<file path="src/rtl/input_fetch_pkg.sv">
// Shared types and constants for the input-tile fetch path.
// The tile type is shared with the data controller.
package input_fetch_pkg;

    localparam int DATA_W     = 16;
    localparam int COORD_W    = 16;
    localparam int MEM_AW     = 14;
    localparam int TILE_DIM   = 6;
    localparam int TILE_SLOTS = 72;
    localparam int SLOT_W     = 7;

    typedef enum logic [2:0] {
        IDLE,
        LATCH,
        FETCH,
        DRAIN,
        DONE,
        WAIT
    } fetch_state_t;

    typedef logic signed [DATA_W-1:0] elem_t;
    typedef elem_t [TILE_DIM-1:0][TILE_DIM-1:0] tile_t;

endpackage

</file>
<file path="src/rtl/input_tile_fetch_addr_gen.sv">
// Slot sequencer for the two-tile walk: counters, row base and bound check.
// Row base is x*length from a registered multiply, then +length per row.
module tile_addr_gen
    import input_fetch_pkg::*;
(
    input  logic              clk,
    input  logic              reset_n,
    input  logic              start,
    input  logic              run,
    input  logic [COORD_W-1:0] x1,
    input  logic [COORD_W-1:0] y1,
    input  logic [COORD_W-1:0] x2,
    input  logic [COORD_W-1:0] y2,
    input  logic [COORD_W-1:0] length,
    input  logic [COORD_W-1:0] width,
    input  logic [MEM_AW-1:0]  base,
    output logic [MEM_AW-1:0]  mem_addr_o,
    output logic              mem_ren_o,
    output logic              pad,
    output logic [SLOT_W-1:0] slot,
    output logic              last
);

    logic [SLOT_W-1:0]  slot_q;
    logic [2:0]         r_q;
    logic [2:0]         c_q;
    logic               tile_q;
    logic [MEM_AW-1:0]  row_base_q;

    logic [COORD_W-1:0] x_cur;
    logic [COORD_W-1:0] y_cur;
    logic [COORD_W-1:0] mul_x;
    logic [MEM_AW-1:0]  prod;
    logic [COORD_W:0]   xr;
    logic [COORD_W:0]   yc;

    always_comb begin
        x_cur = tile_q ? x2 : x1;
        y_cur = tile_q ? y2 : y1;
        mul_x = run ? x2 : x1;
        prod  = MEM_AW'(mul_x * length);
        xr    = {1'b0, x_cur} + {{(COORD_W-2){1'b0}}, r_q};
        yc    = {1'b0, y_cur} + {{(COORD_W-2){1'b0}}, c_q};
        pad   = (xr >= {1'b0, width}) || (yc >= {1'b0, length});
        slot  = slot_q;
        last  = run && (slot_q == SLOT_W'(TILE_SLOTS-1));
        mem_ren_o  = run && !pad;
        mem_addr_o = '0;
        if (run)
            mem_addr_o = base + row_base_q + y_cur[MEM_AW-1:0]
                       + {{(MEM_AW-3){1'b0}}, c_q};
    end

    always_ff @(posedge clk or negedge reset_n) begin
        if (!reset_n) begin
            slot_q     <= '0;
            r_q        <= '0;
            c_q        <= '0;
            tile_q     <= 1'b0;
            row_base_q <= '0;
        end else if (start) begin
            slot_q     <= '0;
            r_q        <= '0;
            c_q        <= '0;
            tile_q     <= 1'b0;
            row_base_q <= prod;
        end else if (run) begin
            slot_q <= slot_q + 1'b1;
            if (c_q == 3'd5) begin
                c_q <= '0;
                // last slot of tile 1 reloads the base for tile 2
                if (slot_q == SLOT_W'(TILE_SLOTS/2 - 1)) begin
                    tile_q     <= 1'b1;
                    r_q        <= '0;
                    row_base_q <= prod;
                end else begin
                    r_q        <= r_q + 1'b1;
                    row_base_q <= row_base_q + length[MEM_AW-1:0];
                end
            end else begin
                c_q <= c_q + 1'b1;
            end
        end
    end

endmodule

</file>
<file path="src/rtl/input_tile_fetch.sv">
// Memory-side responder: fetches two 6x6 tiles (zero padded) per request
// and returns both with a one-cycle valid pulse.
module input_tile_fetch
    import input_fetch_pkg::*;
(
    input  logic               clk,
    input  logic               reset_n,
    input  logic               cfg_wen_i,
    input  logic [COORD_W-1:0] fmap_length_i,
    input  logic [COORD_W-1:0] fmap_width_i,
    input  logic [MEM_AW-1:0]  fmap_base_i,
    input  logic [COORD_W-1:0] input_addr_x_i_1,
    input  logic [COORD_W-1:0] input_addr_y_i_1,
    input  logic [COORD_W-1:0] input_addr_x_i_2,
    input  logic [COORD_W-1:0] input_addr_y_i_2,
    input  logic               input_request_i,
    output tile_t              input_data_o_1,
    output tile_t              input_data_o_2,
    output logic               input_valid_o,
    output logic               busy_o,
    output logic [MEM_AW-1:0]  mem_addr_o,
    output logic               mem_ren_o,
    input  elem_t              mem_rdata_i
);

    fetch_state_t state_q;
    fetch_state_t state_n;

    logic [COORD_W-1:0] cfg_len_q;
    logic [COORD_W-1:0] cfg_wid_q;
    logic [MEM_AW-1:0]  cfg_base_q;
    logic [COORD_W-1:0] len_q;
    logic [COORD_W-1:0] wid_q;
    logic [MEM_AW-1:0]  base_q;
    logic [COORD_W-1:0] x1_q;
    logic [COORD_W-1:0] y1_q;
    logic [COORD_W-1:0] x2_q;
    logic [COORD_W-1:0] y2_q;

    logic              start;
    logic              run;
    logic              pad;
    logic              last;
    logic [SLOT_W-1:0] slot;

    logic              rd_vld_q;
    logic              rd_pad_q;
    logic [SLOT_W-1:0] rd_slot_q;

    elem_t stage_q [TILE_SLOTS];
    elem_t stage_n [TILE_SLOTS];

    tile_addr_gen u_addr (
        .clk        (clk),
        .reset_n    (reset_n),
        .start      (start),
        .run        (run),
        .x1         (x1_q),
        .y1         (y1_q),
        .x2         (x2_q),
        .y2         (y2_q),
        .length     (len_q),
        .width      (wid_q),
        .base       (base_q),
        .mem_addr_o (mem_addr_o),
        .mem_ren_o  (mem_ren_o),
        .pad        (pad),
        .slot       (slot),
        .last       (last)
    );

    always_ff @(posedge clk or negedge reset_n) begin
        if (!reset_n) state_q <= IDLE;
        else          state_q <= state_n;
    end

    always_comb begin
        state_n = state_q;
        unique case (state_q)
            IDLE:    if (input_request_i) state_n = LATCH;
            LATCH:   state_n = FETCH;
            FETCH:   if (last) state_n = DRAIN;
            DRAIN:   state_n = DONE;
            DONE:    state_n = WAIT;
            WAIT:    if (!input_request_i) state_n = IDLE;
            default: state_n = IDLE;
        endcase
    end

    always_comb begin
        input_valid_o = (state_q == DONE);
        busy_o        = (state_q != IDLE);
        start         = (state_q == LATCH);
        run           = (state_q == FETCH);
    end

    always_ff @(posedge clk or negedge reset_n) begin
        if (!reset_n) begin
            cfg_len_q  <= '0;
            cfg_wid_q  <= '0;
            cfg_base_q <= '0;
        end else if (cfg_wen_i) begin
            cfg_len_q  <= fmap_length_i;
            cfg_wid_q  <= fmap_width_i;
            cfg_base_q <= fmap_base_i;
        end
    end

    always_ff @(posedge clk or negedge reset_n) begin
        if (!reset_n) begin
            len_q  <= '0;
            wid_q  <= '0;
            base_q <= '0;
            x1_q   <= '0;
            y1_q   <= '0;
            x2_q   <= '0;
            y2_q   <= '0;
        end else if (state_q == IDLE && input_request_i) begin
            len_q  <= cfg_len_q;
            wid_q  <= cfg_wid_q;
            base_q <= cfg_base_q;
            x1_q   <= input_addr_x_i_1;
            y1_q   <= input_addr_y_i_1;
            x2_q   <= input_addr_x_i_2;
            y2_q   <= input_addr_y_i_2;
        end
    end

    // slot tag follows the SRAM's one-cycle read latency
    always_ff @(posedge clk or negedge reset_n) begin
        if (!reset_n) begin
            rd_vld_q  <= 1'b0;
            rd_pad_q  <= 1'b0;
            rd_slot_q <= '0;
        end else begin
            rd_vld_q  <= run;
            rd_pad_q  <= pad;
            rd_slot_q <= slot;
        end
    end

    always_comb begin
        stage_n = stage_q;
        if (rd_vld_q)
            stage_n[rd_slot_q] = rd_pad_q ? '0 : mem_rdata_i;
    end

    always_ff @(posedge clk or negedge reset_n) begin
        if (!reset_n) begin
            for (int i = 0; i < TILE_SLOTS; i++)
                stage_q[i] <= '0;
        end else begin
            stage_q <= stage_n;
        end
    end

    always_ff @(posedge clk or negedge reset_n) begin
        if (!reset_n) begin
            input_data_o_1 <= '0;
            input_data_o_2 <= '0;
        end else if (state_q == DRAIN) begin
            for (int r = 0; r < TILE_DIM; r++) begin
                for (int c = 0; c < TILE_DIM; c++) begin
                    input_data_o_1[r][c] <= stage_n[6*r + c];
                    input_data_o_2[r][c] <= stage_n[36 + 6*r + c];
                end
            end
        end
    end

endmodule
</file>
<file path="config.mk">
export PLATFORM = ihp-sg13g2
export DESIGN_NAME = input_tile_fetch
export DESIGN_NICKNAME = d
export VERILOG_FILES = /design/src/rtl/input_fetch_pkg.sv /design/src/rtl/input_tile_fetch_addr_gen.sv /design/src/rtl/input_tile_fetch.sv
export SDC_FILE = /design/constraint.sdc
export NUM_CORES = 2
export LEC_CHECK = 0
export BUFFER_PORTS_ARGS = -buffer_cell sg13g2_buf_2
export CAP_MARGIN = 20
export CORE_ASPECT_RATIO = 0.7
export CORE_MARGIN = 30
export CORE_UTILIZATION = 43
export DETAILED_ROUTE_END_ITERATION = 8
export PLACE_DENSITY_LB_ADDON = 0.3
export SYNTH_ARGS = -nofsm -noshare
export SYNTH_HDL_FRONTEND = slang
export SYNTH_HIERARCHICAL = 1
export SYNTH_SLANG_ARGS = --single-unit
</file>
<file path="constraint.sdc">
create_clock -name clk -period 8.28 [get_ports clk]
set_input_delay 0.828 -clock clk [delete_from_list [all_inputs] [get_ports clk]]
set_output_delay 0.828 -clock clk [all_outputs]
set_load 0.02 [all_outputs]
</file>
# Yosys cells after proc, flatten, opt, wreduce, memory -nomap -nowiden
# Index checks and enable logic that the tools add are counted.
totals:
  register_bits: 2500
  input_bits: 130
  out_inout_bits: 1169
  word_cells: 233
op_classes:
  n_addsub: 9
  n_mul: 1
  n_lt_le_gt_ge: 4
  eq_ne: 11
  muxes: 30
  bitwise_logic: 1
  reduce_logical: 14
ops:
  columns: ["cell", "count"]
  rows:
  - ["bitwise mux 1152 bit", 1]
  - ["2-to-1 mux 1152 bit", 1]
  - ["demux 16 bit (select 7 bit)", 1]
  - ["2-to-1 mux 16 bit", 5]
  - ["2-to-1 mux 14 bit", 5]
  - ["adder 14 bit", 3]
  - ["adder 16 x 3 -> 17 bit", 2]
  - ["greater-or-equal comparator 17 x 16 -> 1 bit", 2]
  - ["2-to-1 mux 3 bit", 10]
  - ["case mux 3 bit (6 select lines)", 1]
  - ["multiplier 16 x 16 -> 14 bit", 1]
  - ["adder 14 x 3 -> 14 bit", 1]
  - ["2-to-1 mux 7 bit", 2]
  - ["equality test 3 bit (second input constant)", 3]
  - ["greater-or-equal comparator 8 bit (second input constant)", 1]
  - ["< comparator 8 x 1 -> 1 bit (second input constant)", 1]
  - ["NOT 7 -> 8 bit", 1]
  - ["adder 7 x 1 -> 7 bit (second input constant)", 1]
  - ["equality test 7 x 6 -> 1 bit (second input constant)", 1]
  - ["equality test 7 bit (second input constant)", 1]
  - ["adder 3 x 1 -> 3 bit (second input constant)", 2]
  - ["equality test 3 x 2 -> 1 bit (second input constant)", 2]
  - ["AND reduction 3 bit", 2]
  - ["nonzero test 2 bit", 3]
  - ["other kinds (10)", 17]

# Longest topological paths before layout
logic_depth:
  word_depth: 7
  depth_mapped: 28

# Hierarchy
# The synthesis kept the hierarchy.
modules_own_cells:
  columns: ["module", "instances", "cells_each", "area_each_um2"]
  rows:
  - ["input_tile_fetch", 1, 5519, 178856.3]
  - ["tile_addr_gen", 1, 1610, 17679.3]

# Worst setup path after synthesis
# Ideal clock, no wire load.
synth_timing:
  path_type: "flip-flop to flip-flop"
  start: "register state_q[1]"
  end: "register u_addr.row_base_q[13]"
  arrival_time_ps: 3241
  slack_ps: 4901
  stages_incl_launch_ff: 27
  path_buffers: 7
  synth_period_minus_slack_ps: 3379
  cell_sequence: "dfrbpq_1 > buf_4 > inv_1 > nor3_1 > buf_16 > mux2_1 > buf_8 > a221oi_1 > buf_1 > or3_1 > nand2_1 > xnor2_1 > xor2_1 > mux2_1 > a21o_1 > a21o_1 > buf_2 > nand4_1 > buf_2 > and3_1 > a221oi_1 > buf_2 > a221oi_1 > nor4_1 > a22oi_1 > xnor2_1 > a221oi_1"
synth_via:
  elab_chain_cells: 7
  word_cells_on_any_way: 11
  classes_between: "mul (1); eq/ne (2); mux (5); reduce/logical (3)"
synth_lines:
  columns: ["element", "line", "text"]
  rows:
  - ["from (decl)", "input_tile_fetch.sv:26", "fetch_state_t state_q;"]
  - ["from (signal assigned)", "input_tile_fetch.sv:74", "else state_q <= state_n;"]
  - ["equality test 3 x 2 -> 1 bit (*)", "input_tile_fetch.sv:94", "run = (state_q == FETCH);"]
  - ["named net run", "input_tile_fetch.sv:41", "logic run;"]
  - ["2-to-1 mux 16 bit", "input_tile_fetch_addr_gen.sv:40", "mul_x = run ? x2 : x1;"]
  - ["multiplier 16 x 16 -> 14 bit", "input_tile_fetch_addr_gen.sv:41", "prod = MEM_AW'(mul_x * length);"]
  - ["2-to-1 mux 14 bit", "input_tile_fetch_addr_gen.sv:72", "if (slot_q == SLOT_W'(TILE_SLOTS/2 - 1)) begin"]
  - ["2-to-1 mux 14 bit", "input_tile_fetch_addr_gen.sv:69", "if (c_q == 3'd5) begin"]
  - ["2-to-1 mux 14 bit", "input_tile_fetch_addr_gen.sv:67", "end else if (run) begin"]
  - ["2-to-1 mux 14 bit", "input_tile_fetch_addr_gen.sv:61", "end else if (start) begin"]
  - ["to (signal assigned)", "input_tile_fetch_addr_gen.sv:66", "row_base_q <= prod;"]
  - ["to (signal assigned)", "input_tile_fetch_addr_gen.sv:75", "row_base_q <= prod;"]
  - ["to (signal assigned)", "input_tile_fetch_addr_gen.sv:78", "row_base_q <= row_base_q + length[MEM_AW-1:0];"]
  - ["to (decl)", "input_tile_fetch_addr_gen.sv:28", "logic [MEM_AW-1:0] row_base_q;"]
# Mark *: on every way through the listed nets, which the timed path passes. The rest lies on a longest branch. The select of a mux whose other input is x is not followed.
# A chain may end at the register's enable or synchronous reset.

# Worst setup path after layout
# Ends and elaborated chain as after synthesis.

==> impl_metrics.env <==
export IMPL_yosys_warnings=4
export IMPL_p_leak_uw=16.4
export IMPL_drt_wl_total_mm=487
export IMPL_required_ns=8.57
export IMPL_hold_path_class="reg -> reg"
export IMPL_area_growth_synth_to_final_pct=12.9
export IMPL_syn_area_per_cell_um2=27.6
export IMPL_fin_crit_ns=5.00
export IMPL_synth_fp_nets=7259
export IMPL_reg2reg_depth=25
export IMPL_detail_route_antenna_nets=0
export IMPL_cts_root_buf="buf_16"
export IMPL_synthDistinctLibCells=39
export IMPL_drv_cap=0
export IMPL_drc_errors=0
export IMPL_metal3_length_mm=242
export IMPL_clkPwrFrac_pct=26.7
export IMPL_synthesis_area_um2=197000
export IMPL_grt_pass1_vias=70200
export IMPL_p_comb_share_pct=28.4
export IMPL_crit_type="reg -> reg"
export IMPL_violations="fanout limit"
export IMPL_die_height_um=626
export IMPL_nets=9354
export IMPL_ios=1299
export IMPL_worstMarginPinSlew_ns=1.46
export IMPL_yosysSeqAreaShare_pct=62.3
export IMPL_cp_arrival_ns=5.29
export IMPL_max_freq_mhz=200
export IMPL_h_tree_depth=6
export IMPL_ctsHoldBuffers=0
export IMPL_synth_top_area_share_pct=62.3
export IMPL_hpwl_mm=387
export IMPL_tns_ns=0
export IMPL_cp_max_fo=8
export IMPL_grt_max_degree=9
export IMPL_tap_cells=0
export IMPL_hold_path_endpoint="rd_slot_q[6]"
export IMPL_regArea_um2=122000
export IMPL_die_area_um2=543000
export IMPL_gr_total_overflow=0
export IMPL_p_switching_uw=10800
export IMPL_synth_largest_area_cell="dfrbpq_1"
export IMPL_reg2reg_to="u_addr/row_base_q[13]"
export IMPL_dp_cells=8836
export IMPL_post_cts_setup_buffers=0
export IMPL_cp_start_kind="register"
export IMPL_nFillCells=23500
export IMPL_pwr_share_seq_pct=44.9
export IMPL_slew_headroom_pct=41.6
export IMPL_drtPass1Iterations=5
export IMPL_drv_fanout=2
export IMPL_grt_usage_pct=11.0
export IMPL_worst_clock_skew_ns=0.0204
export IMPL_syn_inst=7129
export IMPL_numCtsBuffers=386
export IMPL_wl_metal4_mm=8.24
export IMPL_gp_congestion=0.600
export IMPL_clk_latency_ns=0.45
export IMPL_postCtsResizedCells=0
export IMPL_finalCritPeriodShare_pct=60.4
export IMPL_powerDensity_nw_per_um2=178
export IMPL_worstHoldPathCells=0
export IMPL_drv_slew=0
export IMPL_clk_path_buf_depth=4
export IMPL_numPortBuffers=1298
export IMPL_setup_viol=0
export IMPL_path_clk_slew_ns=0.03
export IMPL_reg2reg_setup_slack_ns=3.28
export IMPL_cts_tree="built"
export IMPL_switching_share_pct=27.4
export IMPL_drt_initial_drc_count=3302
export IMPL_wl_metal2_mm=237
export IMPL_synth_seq_cells=2500
export IMPL_rsz0062_at_grt="no"
export IMPL_final_hold_viol_count=0
export IMPL_via_count=64300
export IMPL_layout_drive_gt1_share_pct=25.3
export IMPL_holdWs_ns=0.223
export IMPL_via_per_inst=6.97
export IMPL_start_util_pct=43.2
export IMPL_multi_input_area_um2=61600
export IMPL_critPathCaptureType="register"
export IMPL_synth_area_leaders="dfrbpq_1, mux2_1, mux2_2"
export IMPL_status="complete, but fails checks"
export IMPL_min_from="u_addr/slot[6]"
export IMPL_core_area_um2=455000
export IMPL_fin_cells=9236
export IMPL_fp_dieW_um=868
export IMPL_wire_per_inst_um=52.7
export IMPL_grt_first_pass_wirelength_mm=667
export IMPL_cts_sinks=2500
export IMPL_fp_row_count=149
export IMPL_p_int_uw=28700
export IMPL_vdd_drop_max_mv=31.8
export IMPL_antenna_found_initial=7
export IMPL_r2r_start="state_q[1]"
[through the flow]
stage	worst slack (ns)	area (µm²)	utilization (%)	power (µW)
2_1_floorplan	4.90	197000	-	26600
3_3_place_gp	3.52	204000	44.9	28900
3_5_place_dp	3.38	204000	44.9	29100
4_1_cts	3.33	222000	48.8	39500
5_1_grt	2.80	222000	48.8	41100
6_report	3.28	222000	48.8	39600
[flip-flops by register name (all words and copies together) (netlist names), 16 cells and up]
signal          flops
input_data_o_2    576
x2_q               16
len_q              16
input_data_o_1    576
y2_q               16
cfg_wid_q          16
cfg_len_q          16
stage_q          1152
y1_q               16
wid_q              16
x1_q               16
[metal layers]
metal	up-vias	part of all wire, %	global-route usage [%]
Metal1	31200	-	-
Metal2	32100	49	24.3
Metal3	1033	50	20.0
Metal4	19	1.7	0.145
Metal5	-	0.042	0
[how the worst max path moves through the flow]
stage          startpoint                     to  cells after the start
6_report       state_q[1]  u_addr/row_base_q[13]                     25
5_1_grt        state_q[1]  u_addr/row_base_q[13]                     25
4_1_cts        state_q[1]  u_addr/row_base_q[13]                     25
3_5_place_dp   state_q[1]  u_addr/row_base_q[13]                     25
2_1_floorplan  state_q[1]  u_addr/row_base_q[13]                     26
3_3_place_gp   state_q[1]  u_addr/row_base_q[13]                     25
[power groups by stage]
| stage | logic (µW) | registers (µW) | clock network [µW] |
|---|---|---|---|
| after floorplan | 8860 | 17800 | 0 |
| after global placement | 11000 | 17900 | 0 |
| after detailed placement | 11200 | 17900 | 0 |
| after CTS | 11200 | 17800 | 10500 |
| after global routing | 12300 | 17800 | 11000 |
| final | 11200 | 17800 | 10600 |
[logic make-up (layout without fill, tap and decap cells)]
group / after synthesis / after routing / synth area share [%]
muxes: 2509 / 2509 / 23.7
DFF: 2500 / 2500 / 62.3
and+or+nand+nor: 761 / 761 / 3.88
buffers and inverters: 731 / 2832 / 6.35
AOI/OAI and AO/OA: 401 / 401 / 2.11
xor gates and xnor gates: 227 / 227 / 1.68
other: 0 / 6 / 0
[synthesized netlist by cell type]
master	count
and3_1	21
nor2_2	2
a21o_1	54
a22oi_1	53
nand2b_2	5
nor3_1	27
nand2_1	183
nand2b_1	37
inv_2	1
nand3b_1	7
a221oi_1	38
or2_2	2
or4_1	9
mux2_1	1961
nand4_1	41
o21ai_1	152
or3_1	16
mux2_2	548
buf_16	89
nor2_1	115
dfrbpq_1	2500
nand3_1	70
nor4_1	13
and2_1	53
nor4_2	57
inv_1	57
and4_1	14
buf_4	140
buf_8	161
buf_2	134
or2_1	33
nor2b_1	35
nand2_2	5
xor2_1	52
a21oi_2	1
nor3_2	16
buf_1	149
xnor2_1	175
a21oi_1	103
[worst max-delay path, stage by stage (launching register included)]
cell and delay [ns]:
dfrbpq_1 0.25, inv_1 0.06, nor3_1 0.22, buf_1 0.22, buf_1 0.17, buf_1 0.17
buf_1 0.17, buf_1 0.25, mux2_1 0.21, buf_1 0.21, a22oi_1 0.10, o21ai_1 0.21
xor2_1 0.17, xnor2_1 0.30, xnor2_1 0.21, xnor2_1 0.26, xnor2_1 0.19, xnor2_1 0.13
xnor2_1 0.18, xnor2_1 0.29, inv_2 0.09, a221oi_1 0.20, nor4_1 0.10, a22oi_1 0.16
xnor2_1 0.16, a221oi_1 0.16
[cell type report]
type	instances	area share, %
sequential	2500	55.2
multi-input combinational	3898	27.8
antenna	6	0.0147
timing repair buffer	2380	8.86
clock buffer	393	8.03
clock inverter	1	0.00491
inverter	58	0.143
[layout by cell type (no fill, tap or decap), types with 7 or more instances in the layout]
cell type and instances:
a21o_1 54, a21oi_1 103, a221oi_1 38, a22oi_1 53
and2_1 53, and3_1 21, and4_1 14, buf_1 1076
buf_16 393, buf_2 1301, dfrbpq_1 2500, inv_1 57
mux2_1 1961, mux2_2 548, nand2_1 183, nand2b_1 37
nand3_1 70, nand3b_1 7, nand4_1 41, nor2_1 115
nor2b_1 35, nor3_1 27, nor3_2 16, nor4_1 13
nor4_2 57, o21ai_1 152, or2_1 33, or3_1 16
or4_1 9, xnor2_1 175, xor2_1 52
(Power assumes the default switching activity.)
